File: config.mk
export PLATFORM = asap7
export DESIGN_NAME = ibis_tmds_decoder
export DESIGN_NICKNAME = d
export VERILOG_FILES = /design/src/rtl/ibis_tmds_pkg.sv /design/src/rtl/ibis_tmds_word_decode.sv /design/src/rtl/ibis_tmds_decoder.sv
export SDC_FILE = /design/constraint.sdc
export NUM_CORES = 1
export LEC_CHECK = 0
export ABC_AREA = 1
export BUFFER_PORTS_ARGS = -buffer_cell BUFx2_ASAP7_75t_R
export CAP_MARGIN = 20
export CORE_MARGIN = 1
export CORE_UTILIZATION = 61
export CORNER = TC
export DETAILED_ROUTE_END_ITERATION = 7
export GPL_TIMING_DRIVEN = 0
export PLACE_DENSITY_LB_ADDON = 0.05
export SLEW_MARGIN = 25
export SYNTH_ARGS = -nofsm -noshare
export SYNTH_HDL_FRONTEND = slang
export SYNTH_HIERARCHICAL = 1
export SYNTH_MINIMUM_KEEP_SIZE = 0
export SYNTH_SLANG_ARGS = --single-unit
File: constraint.sdc
# times in ps, capacitances in fF
create_clock -name aclk -period 315 [get_ports aclk]
set_input_delay 63 -clock aclk [delete_from_list [all_inputs] [get_ports aclk]]
set_output_delay 63 -clock aclk [all_outputs]
set_load 1 [all_outputs]
File: src/rtl/ibis_tmds_pkg.sv
// rtl/ibis_tmds_pkg.sv - shared TMDS types, control tokens and decoder state encoding
package ibis_tmds_pkg;

  typedef logic [9:0] tmds_word_t;

  localparam tmds_word_t CTRL_TOKEN_00 = 10'b1101010100;
  localparam tmds_word_t CTRL_TOKEN_01 = 10'b0010101011;
  localparam tmds_word_t CTRL_TOKEN_10 = 10'b0101010100;
  localparam tmds_word_t CTRL_TOKEN_11 = 10'b1010101011;

  typedef enum logic [1:0] {
    ST_HUNT      = 2'b00,
    ST_SLIP_WAIT = 2'b01,
    ST_LOCKED    = 2'b10
  } dec_state_e;

endpackage

File: src/rtl/ibis_tmds_word_decode.sv
// rtl/ibis_tmds_word_decode.sv - combinational TMDS word classifier and 10b-to-8b data decoder
module ibis_tmds_word_decode
  import ibis_tmds_pkg::*;
(
  input  tmds_word_t  word,
  output logic        is_token,
  output logic [1:0]  token_value,
  output logic [7:0]  data
);

  logic [7:0] m;

  assign m = word[9] ? ~word[7:0] : word[7:0];

  always_comb begin
    is_token    = 1'b1;
    token_value = 2'b00;
    case (word)
      CTRL_TOKEN_00: token_value = 2'b00;
      CTRL_TOKEN_01: token_value = 2'b01;
      CTRL_TOKEN_10: token_value = 2'b10;
      CTRL_TOKEN_11: token_value = 2'b11;
      default:       is_token    = 1'b0;
    endcase
  end

  // bit 8 selects whether the encoder chained the byte with XOR or XNOR
  always_comb begin
    data    = 8'h00;
    data[0] = m[0];
    for (int i = 1; i < 8; i++) begin
      data[i] = word[8] ? (m[i] ^ m[i-1]) : ~(m[i] ^ m[i-1]);
    end
  end

endmodule

File: src/rtl/ibis_tmds_decoder.sv
// rtl/ibis_tmds_decoder.sv - per-lane TMDS word aligner and decoder with bit-slip hunting
module ibis_tmds_decoder
  import ibis_tmds_pkg::*;
#(
  parameter int LOCK_TOKENS  = 8,
  parameter int SLIP_TIMEOUT = 2048,
  parameter int SLIP_SETTLE  = 16,
  parameter int LOSS_TIMEOUT = 65536
) (
  input  logic       aclk,
  input  logic       areset,
  input  logic       enable,
  input  logic [9:0] in_parallel,
  output logic       bitslip,
  output logic       locked,
  output logic [7:0] data,
  output logic       data_enable,
  output logic [1:0] control,
  output logic [1:0] debug_state
);

  localparam int RUN_W    = (LOCK_TOKENS  > 1) ? $clog2(LOCK_TOKENS)  : 1;
  localparam int HUNT_W   = (SLIP_TIMEOUT > 1) ? $clog2(SLIP_TIMEOUT) : 1;
  localparam int SETTLE_W = (SLIP_SETTLE  > 1) ? $clog2(SLIP_SETTLE)  : 1;
  localparam int LOSS_W   = (LOSS_TIMEOUT > 1) ? $clog2(LOSS_TIMEOUT) : 1;

  logic       dec_is_token;
  logic [1:0] dec_token_value;
  logic [7:0] dec_data;

  ibis_tmds_word_decode u_word_decode (
    .word        (in_parallel),
    .is_token    (dec_is_token),
    .token_value (dec_token_value),
    .data        (dec_data)
  );

  logic       s1_tok_q;
  logic [1:0] s1_val_q;
  logic [7:0] s1_data_q;

  dec_state_e          state_q, state_d;
  logic [RUN_W-1:0]    run_q, run_d;
  logic [HUNT_W-1:0]   hunt_q, hunt_d;
  logic [SETTLE_W-1:0] settle_q, settle_d;
  logic [LOSS_W-1:0]   loss_q, loss_d;

  logic       bitslip_q, bitslip_d;
  logic [7:0] data_q, data_d;
  logic       de_q, de_d;
  logic [1:0] ctrl_q, ctrl_d;

  always_ff @(posedge aclk) begin
    if (areset) begin
      state_q  <= ST_HUNT;
      run_q    <= '0;
      hunt_q   <= '0;
      settle_q <= '0;
      loss_q   <= '0;
    end else if (enable) begin
      state_q  <= state_d;
      run_q    <= run_d;
      hunt_q   <= hunt_d;
      settle_q <= settle_d;
      loss_q   <= loss_d;
    end
  end

  // Every transition lands on its terminal count, so no timer can wrap
  always_comb begin
    state_d  = state_q;
    run_d    = run_q;
    hunt_d   = hunt_q;
    settle_d = settle_q;
    loss_d   = loss_q;
    case (state_q)
      ST_HUNT: begin
        run_d = s1_tok_q ? run_q + RUN_W'(1) : '0;
        if (s1_tok_q && (run_q == RUN_W'(LOCK_TOKENS - 1))) begin
          state_d = ST_LOCKED;
          run_d   = '0;
          hunt_d  = '0;
          loss_d  = '0;
        end else if (hunt_q == HUNT_W'(SLIP_TIMEOUT - 1)) begin
          state_d  = ST_SLIP_WAIT;
          run_d    = '0;
          hunt_d   = '0;
          settle_d = '0;
        end else begin
          hunt_d = hunt_q + HUNT_W'(1);
        end
      end
      ST_SLIP_WAIT: begin
        if (settle_q == SETTLE_W'(SLIP_SETTLE - 1)) begin
          state_d  = ST_HUNT;
          run_d    = '0;
          hunt_d   = '0;
          settle_d = '0;
        end else begin
          settle_d = settle_q + SETTLE_W'(1);
        end
      end
      ST_LOCKED: begin
        if (s1_tok_q) begin
          loss_d = '0;
        end else if (loss_q == LOSS_W'(LOSS_TIMEOUT - 1)) begin
          state_d = ST_HUNT;
          run_d   = '0;
          hunt_d  = '0;
          loss_d  = '0;
        end else begin
          loss_d = loss_q + LOSS_W'(1);
        end
      end
      default: state_d = ST_HUNT;
    endcase
  end

  always_comb begin
    bitslip_d = (state_q == ST_HUNT) && (state_d == ST_SLIP_WAIT);
    data_d    = 8'h00;
    de_d      = 1'b0;
    ctrl_d    = ctrl_q;
    if (state_q == ST_LOCKED) begin
      if (s1_tok_q) begin
        data_d = data_q;
        ctrl_d = s1_val_q;
      end else begin
        data_d = s1_data_q;
        de_d   = 1'b1;
      end
    end
  end

  always_ff @(posedge aclk) begin
    if (areset) begin
      s1_tok_q  <= 1'b0;
      s1_val_q  <= 2'b00;
      s1_data_q <= 8'h00;
      bitslip_q <= 1'b0;
      data_q    <= 8'h00;
      de_q      <= 1'b0;
      ctrl_q    <= 2'b00;
    end else if (enable) begin
      s1_tok_q  <= dec_is_token;
      s1_val_q  <= dec_token_value;
      s1_data_q <= dec_data;
      bitslip_q <= bitslip_d;
      data_q    <= data_d;
      de_q      <= de_d;
      ctrl_q    <= ctrl_d;
    end
  end

  assign bitslip     = bitslip_q;
  assign locked      = (state_q == ST_LOCKED);
  assign data        = data_q;
  assign data_enable = de_q;
  assign control     = ctrl_q;
  assign debug_state = state_q;

endmodule

* Yosys cells after proc, flatten, opt, wreduce, memory -nomap -nowiden
Index checks and enable logic that the tools add are counted.
** Word-level totals
- Bits in latches :: 0
- Logic and storage cells :: 101
- RAM bits :: 0
- Bits of input ports :: 13
- Memories kept :: 0
- Bits in registers :: 59
- Output and inout bits :: 15
- ROM bits :: 0
** Cells by class
- Multipliers :: 0
- Reduce and logical (&&, ||, !) cells :: 12
- Shift-type cells :: 0
- Bitwise logic cells :: 15
- Magnitude comparators :: 0
- Divide/modulo/power cells :: 0
- Equal/unequal tests :: 17
- Mux-type cells :: 41
- Add/sub/neg operators :: 4
** Operator list (number)
- 2-to-1 mux 11 bit :: 5
- 2-to-1 mux 16 bit :: 3
- one-hot mux 11 bit (3 select lines) :: 1
- one-hot mux 16 bit (2 select lines) :: 1
- 2-to-1 mux 8 bit :: 3
- == test 10 bit, second input constant :: 2
- 2-to-1 mux 3 bit :: 6
- adder 16 x 1 -> 16 bit, second input constant :: 1
- == test 16 bit, second input constant :: 1
- 2-to-1 mux 4 bit :: 3
- one-hot mux 2 bit (3 select lines) :: 2
- adder 11 x 1 -> 11 bit, second input constant :: 1
- == test 11 bit, second input constant :: 1
- == test 10 x 8 -> 1 bit, second input constant :: 1
- == test 10 x 9 -> 1 bit, second input constant :: 1
- 2-to-1 mux 1 bit :: 10
- 2-to-1 mux 2 bit :: 5
- != test 2 bit, second input constant :: 5
- one-hot mux 3 bit (3 select lines) :: 1
- NOT 8 bit :: 1
- one-hot mux 4 bit (2 select lines) :: 1
- NOT 1 bit :: 7
- XOR 1 bit :: 7
- AND reduction 3 bit :: 2
- 15 further kinds :: 18

* Depth between registers and ports, before layout
Gate-level depths: netlist of run 1.
- Word-level depth :: 6
- Depth in mapped cells :: 10
- Gate-level depth less buffers :: 9

* Hierarchy
The synthesis of run 1 kept the hierarchy.
** Modules (own cells, without submodules)
- ibis_tmds_decoder :: area an instance 49.616 um2, sequential area each 17.204 um2, times used 1, cells each 391
- ibis_tmds_word_decode :: area an instance 4.855 um2, sequential area each 0.000 um2, times used 1, cells each 40

* Worst setup path after synthesis of run 1
No wires, ideal clock.
- Kind :: flip-flop to flip-flop
- Start point :: reg state_q[1], in the netlist debug_state[1]
- End point :: reg loss_q[10]
- Stages on the path, launching flop included :: 8
- Path buffers :: 1
- Setup time :: 20.2 ps
- Period minus slack after synthesis :: 260.7 ps
- Setup slack :: 54.3 ps
- Arrival :: 240.5 ps
- Required time :: 294.8 ps
- Cells stage by stage :: DFFHQNx1 > NAND2x1 > INVx2 > AOI21x1 > BUFx6f > NAND2x2 > OAI21x1 > AND3x2
** Between the ends
- Word-level cells in the longest chain between the ends :: 3
- Elaborated cells between the ends (all ways) :: 6
- Classes of those cells :: 2 x eq/ne; 1 x mux; 3 x reduce/logical
** RTL lines
- start: declaration :: line ibis_tmds_decoder.sv:42 : dec_state_e state_q, state_d;
- start signal: assignment :: line ibis_tmds_decoder.sv:61 : state_q <= state_d;
- logical NOT 2 bit / == test 2 bit (equally long branches) :: line ibis_tmds_decoder.sv:76 : case (state_q)
- != test 2 bit (no line) / nonzero test 2 bit (equally long branches)
- AND reduction 3 bit (no line)
- end signal: assignment :: line ibis_tmds_decoder.sv:65 : loss_q <= loss_d;
- end: declaration :: line ibis_tmds_decoder.sv:46 : logic [LOSS_W-1:0] loss_q, loss_d;
Parallel ways exist; a longest one is shown, timed or not.
A chain may end at the register's enable or synchronous reset.

* Final worst setup path of run 1
- Start point :: reg state_q[1], in the netlist debug_state[1]
- End point :: reg loss_q[7]
Same word-level chain as after synthesis.

==> out/summary.txt, run 1 <==
Status = finished clean
Mapped Cells = 431
Clock latency on the worst-skew pair = 62 ps
Crit-path slowest cell = DFFHQNx1
Drt initial violations = 47
Ant diodes = 0
Area contributors post-synth = DFFHQNx1 (32%), NAND2x1 (8.2%), NOR2x1 (6.4%)
Row cnt = 34
Register cell area after layout = 17.20 um^2
Synthesized net count = 444
Critical R2R Launch = debug_state[1]
Final worst slack = 32.78 ps
Post-CTS setup buffers = 0
Post-Layout Cell Count = 539
Clk pin slew, worst setup/hold paths = 32 ps
Unrepaired setup endpoints after global routing = no
Critical Setup Path Class = flip-flop to flip-flop
Via density = 6.276
Worst slew pin tran = 70.75 ps
Most frequent cells in the layout = DFFHQNx1 (59), INVx1 (55), NAND2x1 (51)
HP Class = input port to flip-flop
Async S/R FF share, synth = 0%
Max Cap Viol = 0
First-pass GRT wire length = 1.394 mm
Hold endpoint = settle_q[0]
DRC errors left = 0
Vias in the first global route = 3256
Crit path capture type = flip-flop
Antenna viol nets, final = 0
Total Wirelength = 810 um
Drt wl/cell = 1.503 um
Final Cycle Share = 89.59%
P_int = 344.4 uW
WP data arrival = 330 ps
Post-CTS Resized = 0
Psw = 130.5 uW
Area Growth Syn to Fin = 9.877%
Nets@finish = 481
Mapped cell area = 54.47 um^2
Max-slew headroom = 77.89%
Cts hold-fix bufs = 0
Syn. warnings = 33
Leakage power figure = 0.05195 uW
Final slew viol count = 0
Buffers on Ports = 26
CP dominant cell by count = NAND2x1
CTS tree = done
Initial Util = 63.15%
Synth area leader = DFFHQNx1
Maximum VDD drop = 2202 uV
Hold Vio Cnt, Final = 0
Most common flop cell mapped by yosys = DFFHQNx1
Crit-path max FO = 10
Clk sinks = 59
Min Hold Slack = 31.82 ps
Worst hold start = areset
Estimated wirelength of the detail-placed design = 625.5 um
CORE AREA = 86.26 um^2
Layout cell share with drive strength beyond 1 = 36.09%
Reg2Reg Setup Slack = 33 ps
Pre-CTS WS = 35.01 ps
Die Span X = 11.45 um
Via count = 3383
Placer Congestion = 0.5206
Most common cell after layout, fill and taps aside = DFFHQNx1
Clock root cell = BUFx2
Crit path time final = 282.2 ps
Logic pwr share = 18.1%
Largest net degree at the start of global routing = 11
H-tree Lvls = 3
Synthesized area per cell = 0.1264 um^2
FILL cells = 482
Multi-input gate area = 31.97 um^2
Post-synthesis sequential area ratio = 31.58%
Top-area cell type share of the netlist area = 31.58%
Clock skew = 5.812 ps
Max Fclk = 3543 MHz
Grt ovf = 0
Clk pwr share = 33.0%
Reg-to-reg endpoint = loss_q[7]
Reg2Reg Depth = 7
Worst setup SP type = flip-flop
Die Ht = 11.45 um
Sequential Power Share = 48.9%
Critical path, cell by cell = NAND2x1, INVx2, AOI21x1, BUFx6f, NAND3x1, NAND2x1, AND3x2
TritonRoute pass-1 iters = 2
Sw Share = 27.47%
TritonCTS Buffers = 9
IO Pins = 28
Post-synthesis register bit count = 59
Die Area = 131.1 um^2
Setup tns final = 0 ps
CP max stage delay = 82 ps
Final Power = 474.9 uW
Placed cells = 525
Overall Global Routing Usage = 7.833%
# setup viols final = 0
Power per Cell Area = 7935 nW/um^2
Longest Clk Path Bufs = 2
Worst Hold Depth = 2
Synth unique cells = 36
Critical Path RT = 363 ps
[kinds of logic (layout without fill, tap and decap cells)]
group | count (synthesis) | in the layout | synth area share [%]
AO/OA/AOI/OAI | 90 | 90 | 18.34
XOR/XNOR | 19 | 19 | 5.728
buffers and inverters | 85 | 125 | 9.716
flip-flops | 59 | 59 | 31.58
AND/OR/NAND/NOR | 178 | 178 | 34.64
[routing by layer]
| metal | up-vias | global-route usage (%) | routed length, um |
|---|---|---|---|
| M2 | 1842 | 17.53 | 334 |
| M7 | - | 0 | 0 |
| M5 | 0 | 2.332 | 17 |
| M3 | 86 | 16.05 | 415 |
| M4 | 25 | 2.164 | 43 |
| M1 | 1430 | - | - |
| M6 | 0 | 0 | 0 |
[worst max-delay path, delay by kind of cell (launching register included)]
kind                   cells  cell delay, ps
AOI/OAI and AO/OA          1              34
buffers and inverters      2              51
DFF                        1              82
and+or+nand+nor            4              98
[cell type report]
type | instances | share of cell area, %
tap | 68 | 3.313
inverter | 69 | 5.627
buffer | 16 | 3.216
clock buffer | 14 | 2.509
multi-input combinational | 287 | 53.42
timing repair buffer | 26 | 3.167
sequential | 59 | 28.75
[metrics by stage]
step / utilization [%] / area, um^2
after floorplan: - / 54.47
after global placement: 67.65 / 58.35
after detailed placement: 67.65 / 58.35
after CTS: 69.39 / 59.85
after global routing: 69.39 / 59.85
final: 69.39 / 59.85
[sequential cells by signal, summed over array words and instances, names as in the netlist]
| name | count |
|---|---|
| control | 2 |
| s1_tok_q | 1 |
| debug_state | 2 |
| data | 8 |
| loss_q | 16 |
| s1_data_q | 8 |
| bitslip | 1 |
| data_enable | 1 |
| run_q | 3 |
| s1_val_q | 2 |
| hunt_q | 11 |
| settle_q | 4 |
[worst max path at each step]
stage                         from         end  slack (ps)
floorplan           debug_state[1]  loss_q[10]          54
global placement    debug_state[1]   loss_q[7]          36
detailed placement  debug_state[1]  loss_q[10]          35
CTS                 debug_state[1]   loss_q[7]          33
global route        debug_state[1]   loss_q[7]          22
finish              debug_state[1]   loss_q[7]          33
[Yosys cell counts, types with 9 or more instances]
| master | n |
|---|---|
| NOR2x1 | 40 |
| AO21x1 | 12 |
| NAND2x1 | 51 |
| INVx2 | 11 |
| AND3x1 | 9 |
| AND2x2 | 21 |
| NAND3x1 | 12 |
| AOI21x1 | 26 |
| DFFHQNx1 | 59 |
| NOR2x2 | 11 |
| OA21x2 | 24 |
| OAI21x1 | 12 |
| NAND2x2 | 10 |
| XOR2x2 | 12 |
| INVx1 | 55 |
[power by group through the flow]
| stage | Sequential (uW) | Combinational (uW) | Clock (uW) |
|---|---|---|---|
| 6_report | 232 | 86.1 | 157 |
| 5_1_grt | 233 | 90.0 | 165 |
| 4_1_cts | 232 | 86.7 | 159 |
| 3_5_place_dp | 242 | 86.4 | 0 |
| 3_3_place_gp | 242 | 85.7 | 0 |
| 2_1_floorplan | 241 | 73.5 | 0 |
(Power assumes the default switching activity.)
==> inputs of run 2 (changes only) <==
==> constraint.sdc (replaced) <==
# times in ps, capacitances in fF
create_clock -name aclk -period 290 [get_ports aclk]
set_input_delay 58 -clock aclk [delete_from_list [all_inputs] [get_ports aclk]]
set_output_delay 58 -clock aclk [all_outputs]
set_load 10 [all_outputs]
==> out/summary.txt, run 2 (synthesis results as in run 1) <==
Initial Util = 63.15% (unchanged)
Overall Global Routing Usage = 7.833% (unchanged)
M4 routed WL = 43 um (unchanged)
First-pass GRT wire length = 1.394 mm (unchanged)
Setup tns final = 0 ps (unchanged)
Most common cell after layout, fill and taps aside = DFFHQNx1
H-tree Lvls = 3 (unchanged)
Reg-to-reg endpoint = loss_q[7]
Reg2Reg Depth = 7 (unchanged)
CORE AREA = 86.26 um^2 (unchanged)
Final worst slack = 13.45 ps (-19.33 ps)
FILL cells = 482 (unchanged)
# setup viols final = 0 (unchanged)
Critical Path RT = 338 ps (-25 ps)
Longest Clk Path Bufs = 2 (unchanged)
Final Util = 69.42% (about the same)
Clock skew = 5.811 ps (-0.0009300 ps)
Worst hold start = areset
Critical Setup Path Class = flip-flop to flip-flop
IO Pins = 28 (unchanged)
Antenna viol nets, final = 0 (unchanged)
Max FFs per register = 16 (unchanged)
Grt ovf = 0 (unchanged)
Via count = 3382 (-0.030%)
Hold Vio Cnt, Final = 0 (unchanged)
Maximum VDD drop = 2395 uV (+8.8%)
Most frequent cells in the layout = DFFHQNx1 (58), INVx1 (55), NAND2x1 (51)
TritonRoute pass-1 iters = 2 (unchanged)
Estimated wirelength of the detail-placed design = 625.5 um (unchanged)
Clock latency on the worst-skew pair = 62 ps (about the same)
Final slew viol count = 0 (unchanged)
Crit-path max FO = 10 (unchanged)
Leakage power figure = 0.05205 uW (+0.20%)
M2 Wirelength = 334 um (unchanged)
Largest net degree at the start of global routing = 11 (unchanged)
Drt wl/cell = 1.505 um (+0.12%)
Reg2Reg Setup Slack = 13 ps (-19 ps)
Nets@finish = 481 (unchanged)
CTS tree = done
Status = finished clean
Max-slew headroom = 78.77% (+0.88 points)
Design area = 59.88 um^2 (about the same)
Placed inst area = 58.35 um^2 (unchanged)
WP data arrival = 324 ps (-6 ps)
Power per Cell Area = 8709 nW/um^2 (+9.7%)
Worst slew pin tran = 67.92 ps (-2.826 ps)
Clk pin slew, worst setup/hold paths = 32 ps (about the same)
Worst Hold Depth = 2 (unchanged)
Crit path capture type = flip-flop
Clk sinks = 59 (unchanged)
TritonCTS Buffers = 9 (unchanged)
Worst setup SP type = flip-flop
Min Hold Slack = 26.82 ps (-4.998 ps)
Final Cycle Share = 95.36% (+5.8 points)
Crit path time final = 276.5 ps (-5.671 ps)
Ant diodes = 0 (unchanged)
Most flop-heavy register = loss_q
Via density = 6.275 (about the same)
Row cnt = 34 (unchanged)
Area Growth Syn to Fin = 9.930% (about the same)
M3 Routed Length = 415 um (unchanged)
Vias in the first global route = 3256 (unchanged)
Drt initial violations = 47 (unchanged)
Post-CTS setup buffers = 0 (unchanged)
Placer Congestion = 0.5206 (unchanged)
DRC errors left = 0 (unchanged)
Buffers on Ports = 26 (unchanged)
Die Span X = 11.45 um (unchanged)
Total Wirelength = 811 um (+0.12%)
Max Fclk = 3616 MHz (+2.1%)
HP Class = input port to flip-flop
Die Area = 131.1 um^2 (unchanged)
Die Ht = 11.45 um (unchanged)
Hold endpoint = settle_q[0]
Unrepaired setup endpoints after global routing = no
Largest regs = loss_q x16, hunt_q x11
Critical R2R Launch = debug_state[1]
Clock root cell = BUFx2
Max Cap Viol = 0 (unchanged)
Max Used Layer = M5
Layout cell share with drive strength beyond 1 = 36.31% (+0.21 points)
Pre-CTS WS = 10.01 ps (-25.00 ps)
[run 2: stage by stage]
step,cells,power [uW]
floorplan,431,347.6
global placement,525,361.2
detailed placement,525,362.0
CTS,539,524.1
global route,539,535.2
finish,539,521.5
[run 2: layer usage]
| metal | vias up | global-route usage, % |
|---|---|---|
| M1 | 1430 | - |
| M2 | 1839 | 17.53 |
| M3 | 88 | 16.05 |
| M4 | 25 | 2.164 |
| M5 | 0 | 2.332 |
| M6 | 0 | 0 |
| M7 | - | 0 |
[run 2: repair_timing]
action,in CTS,in global routing
gates resized for setup,0,2
setup endpoints to repair,0,3
hold buffers,0,0
[run 2: how the worst max path moves through the flow]
stage	start	end	slack [ps]	depth (start not counted)
2_1_floorplan	debug_state[1]	loss_q[11]	15	7
3_3_place_gp	debug_state[1]	loss_q[7]	11	7
3_5_place_dp	debug_state[1]	loss_q[10]	10	7
4_1_cts	debug_state[1]	locked	4	2
5_1_grt	loss_q[4]	run_q[1]	1	8
6_report	debug_state[1]	loss_q[7]	13	7
[run 2: final cells by class]
cell class / count / area [um^2] / area share (%)
multi-input cells: 287 / 31.97 / 53.40
flip-flops and latches: 59 / 17.22 / 28.76
inverters: 69 / 3.368 / 5.625
well taps: 68 / 1.983 / 3.311
plain buffers: 16 / 1.925 / 3.214
repair buffers: 26 / 1.910 / 3.190
clock buffers: 14 / 1.502 / 2.508
[run 2: worst max-delay path: stages (launching register included)]
cell and delay, ps:
DFFHQNx2 82, NAND2x1 33, INVx2 15, AOI21x1 34, BUFx6f 35, NAND3x1 18, NAND2x1 14, AND3x2 29
[run 2: report_power, final]
| part | switching (uW) | leakage (uW) | internal, uW |
|---|---|---|---|
| Combinational | 58.4 | 0.0372 | 40.5 |
| Sequential | 4.98 | 0.0131 | 247 |
| Clock | 83.7 | 0.00181 | 86.5 |
==> inputs of run 3 (changes only) <==
--- a/config.mk
+++ b/config.mk
@@ -8,8 +8,10 @@
 export ABC_AREA = 1
 export BUFFER_PORTS_ARGS = -buffer_cell BUFx2_ASAP7_75t_R
 export CAP_MARGIN = 20
+export CELL_PAD_IN_SITES_DETAIL_PLACEMENT = 0
+export CELL_PAD_IN_SITES_GLOBAL_PLACEMENT = 1
 export CORE_MARGIN = 1
-export CORE_UTILIZATION = 61
+export CORE_UTILIZATION = 49
 export CORNER = TC
 export DETAILED_ROUTE_END_ITERATION = 7
 export GPL_TIMING_DRIVEN = 0
==> out/summary.txt, run 3 (synthesis results as in run 1) <==
Levels on crit path = 7 (unchanged)
Vias in the first global route = 3189 (-2.1%)
TritonCTS Buffers = 9 (unchanged)
Initial Util = 50.68% (-12 points)
Unrepaired setup endpoints after global routing = yes
Status = finished clean
Reg-to-reg endpoint = loss_q[7]
Reg2Reg Depth = 7 (unchanged)
Worst setup SP type = flip-flop
Drt wl/cell = 1.528 um (+1.6%)
CP endpoint = loss_q[7]
Crit path time final = 279.0 ps (+2.433 ps)
Crit-path max FO = 10 (unchanged)
Max Cap Viol = 0 (unchanged)
Overall Global Routing Usage = 6.932% (-0.90 points)
Die Ht = 12.54 um (+9.6%)
Crit. Startpoint = debug_state[1]
Post-CTS setup buffers = 0 (unchanged)
DRC errors left = 0 (unchanged)
H-tree Lvls = 3 (unchanged)
Max FFs per register = 16 (unchanged)
Worst path bufs/invs = 2 (unchanged)
M4 routed WL = 45 um (+4.7%)
Clock latency on the worst-skew pair = 64 ps (+2 ps)
Final slew viol count = 0 (unchanged)
Critical path, cell by cell = NAND2x1, INVx2, AOI21x1, BUFx6f, NAND3x1, NAND2x1, AND3x2
Min Hold Slack = 20.56 ps (-6.266 ps)
Layout cell share with drive strength beyond 1 = 36.79% (+0.48 points)
Most common cell after layout, fill and taps aside = DFFHQNx1
Clk pin slew, worst setup/hold paths = 36 ps (+4 ps)
Ant diodes = 0 (unchanged)
Placer Congestion = 0.5257 (+0.98%)
Most flop-heavy register = loss_q
Leakage power figure = 0.05184 uW (-0.41%)
CP max stage delay = 83 ps (about the same)
Row cnt = 38 (+12%)
Clk sinks = 59 (unchanged)
Crit-path slowest cell = DFFHQNx2
Drt initial violations = 64 (+36%)
Nets@finish = 481 (unchanged)
IO Pins = 28 (unchanged)
Estimated wirelength of the detail-placed design = 646.3 um (+3.3%)
Buffers on Ports = 26 (unchanged)
Via count = 3293 (-2.6%)
Worst slew pin tran = 72.98 ps (+5.057 ps)
Largest regs = loss_q x16, hunt_q x11
Area Growth Syn to Fin = 10.20%
Die Area = 157.3 um^2 (+20%)
Most frequent cells in the layout = DFFHQNx1 (57), INVx1 (55), NAND2x1 (51)
Max-slew headroom = 77.19% (-1.6 points)
Critical Setup Path Class = flip-flop to flip-flop
Delay-heaviest family, CP = simple AND/OR/NAND/NOR gates
# setup viols final = 0 (unchanged)
Placed cells = 533 (+1.5%)
Die Span X = 12.54 um (+9.6%)
Antenna viol nets, final = 0 (unchanged)
Critical Path RT = 342 ps (+5 ps)
WP data arrival = 331 ps (+7 ps)
Largest net degree at the start of global routing = 12 (+1)
Power per Cell Area = 8485 nW/um^2 (-2.6%)
Final Cycle Share = 96.20% (+0.84 points)
Reg2Reg Setup Slack = 11 ps (-2 ps)
Total Wirelength = 839 um (+3.5%)
Max Fclk = 3584 MHz (-0.87%)
Maximum VDD drop = 3722 uV (+55%)
CP dominant cell by count = NAND2x1
TritonRoute pass-1 iters = 3 (+1)
M3 Routed Length = 404 um (-2.7%)
Clock root cell = BUFx2
FILL cells = 634 (+32%)
Clock skew = 6.448 ps (+0.6366 ps)
Post-Layout Cell Count = 549 (+1.9%)
M2 Wirelength = 370 um (+11%)
Critical R2R Launch = debug_state[1]
Hold Vio Cnt, Final = 0 (unchanged)
Grt ovf = 0 (unchanged)
First-pass GRT wire length = 1.443 mm (+3.5%)
HP Class = input port to flip-flop
Via density = 5.998 (-4.4%)
CTS tree = done
Longest Clk Path Bufs = 2 (unchanged)
Crit path capture type = flip-flop
Setup tns final = 0 ps (unchanged)
CORE AREA = 107.5 um^2 (+25%)
run 3: power by group:
| part | leakage [uW] | internal, uW | switching (uW) |
|---|---|---|---|
| sequential | 0.0131 | 247 | 4.94 |
| combinational | 0.0372 | 40.5 | 58.5 |
| clock | 0.00154 | 60.1 | 98.1 |
run 3: stage by stage:
stage	setup slack (ps)	power, uW	utilization [%]	cell area (um^2)
detailed placement	3.797	362.7	54.50	58.58
finish	11.02	509.3	55.85	60.03
global placement	2.905	362.2	54.50	58.58
floorplan	15.05	347.6	-	54.47
CTS	0.8014	514.2	55.82	60.00
global route	-1.100	527.9	55.85	60.03
run 3: how the worst min path moves through the flow:
| stage | start | end | cells after the start |
|---|---|---|---|
| floorplan | loss_q[15] | loss_q[15] | 1 |
| global placement | loss_q[15] | loss_q[15] | 1 |
| detailed placement | loss_q[15] | loss_q[15] | 1 |
| CTS | areset | run_q[1] | 2 |
| global route | areset | run_q[1] | 2 |
| finish | areset | run_q[1] | 2 |
run 3: layout make-up:
| cell class | instances | area [um^2] | area share (%) |
|---|---|---|---|
| clock inverter | 5 | 0.4228 | 0.7044 |
| timing repair buffer | 26 | 1.910 | 3.182 |
| buffer | 16 | 1.925 | 3.206 |
| clock buffer | 11 | 0.9769 | 1.627 |
| sequential | 59 | 17.23 | 28.71 |
| tap | 76 | 2.216 | 3.692 |
| multi-input combinational | 287 | 31.97 | 53.27 |
| inverter | 69 | 3.368 | 5.611 |
run 3: what timing repair did:
action	CTS	global route
hold buffers	0	0
cloned	0	0
pin swaps	0	0
setup endpoints to repair	1	5
resized for setup	1	2
run 3: metal layers:
metal	vias to the layer above	part of all wire, %	track usage [%]
M2	1753	44	16.35
M5	0	2.1	2.200
M1	1429	-	-
M7	-	0	0
M4	23	5.4	2.429
M6	0	0	0
M3	88	48	12.99
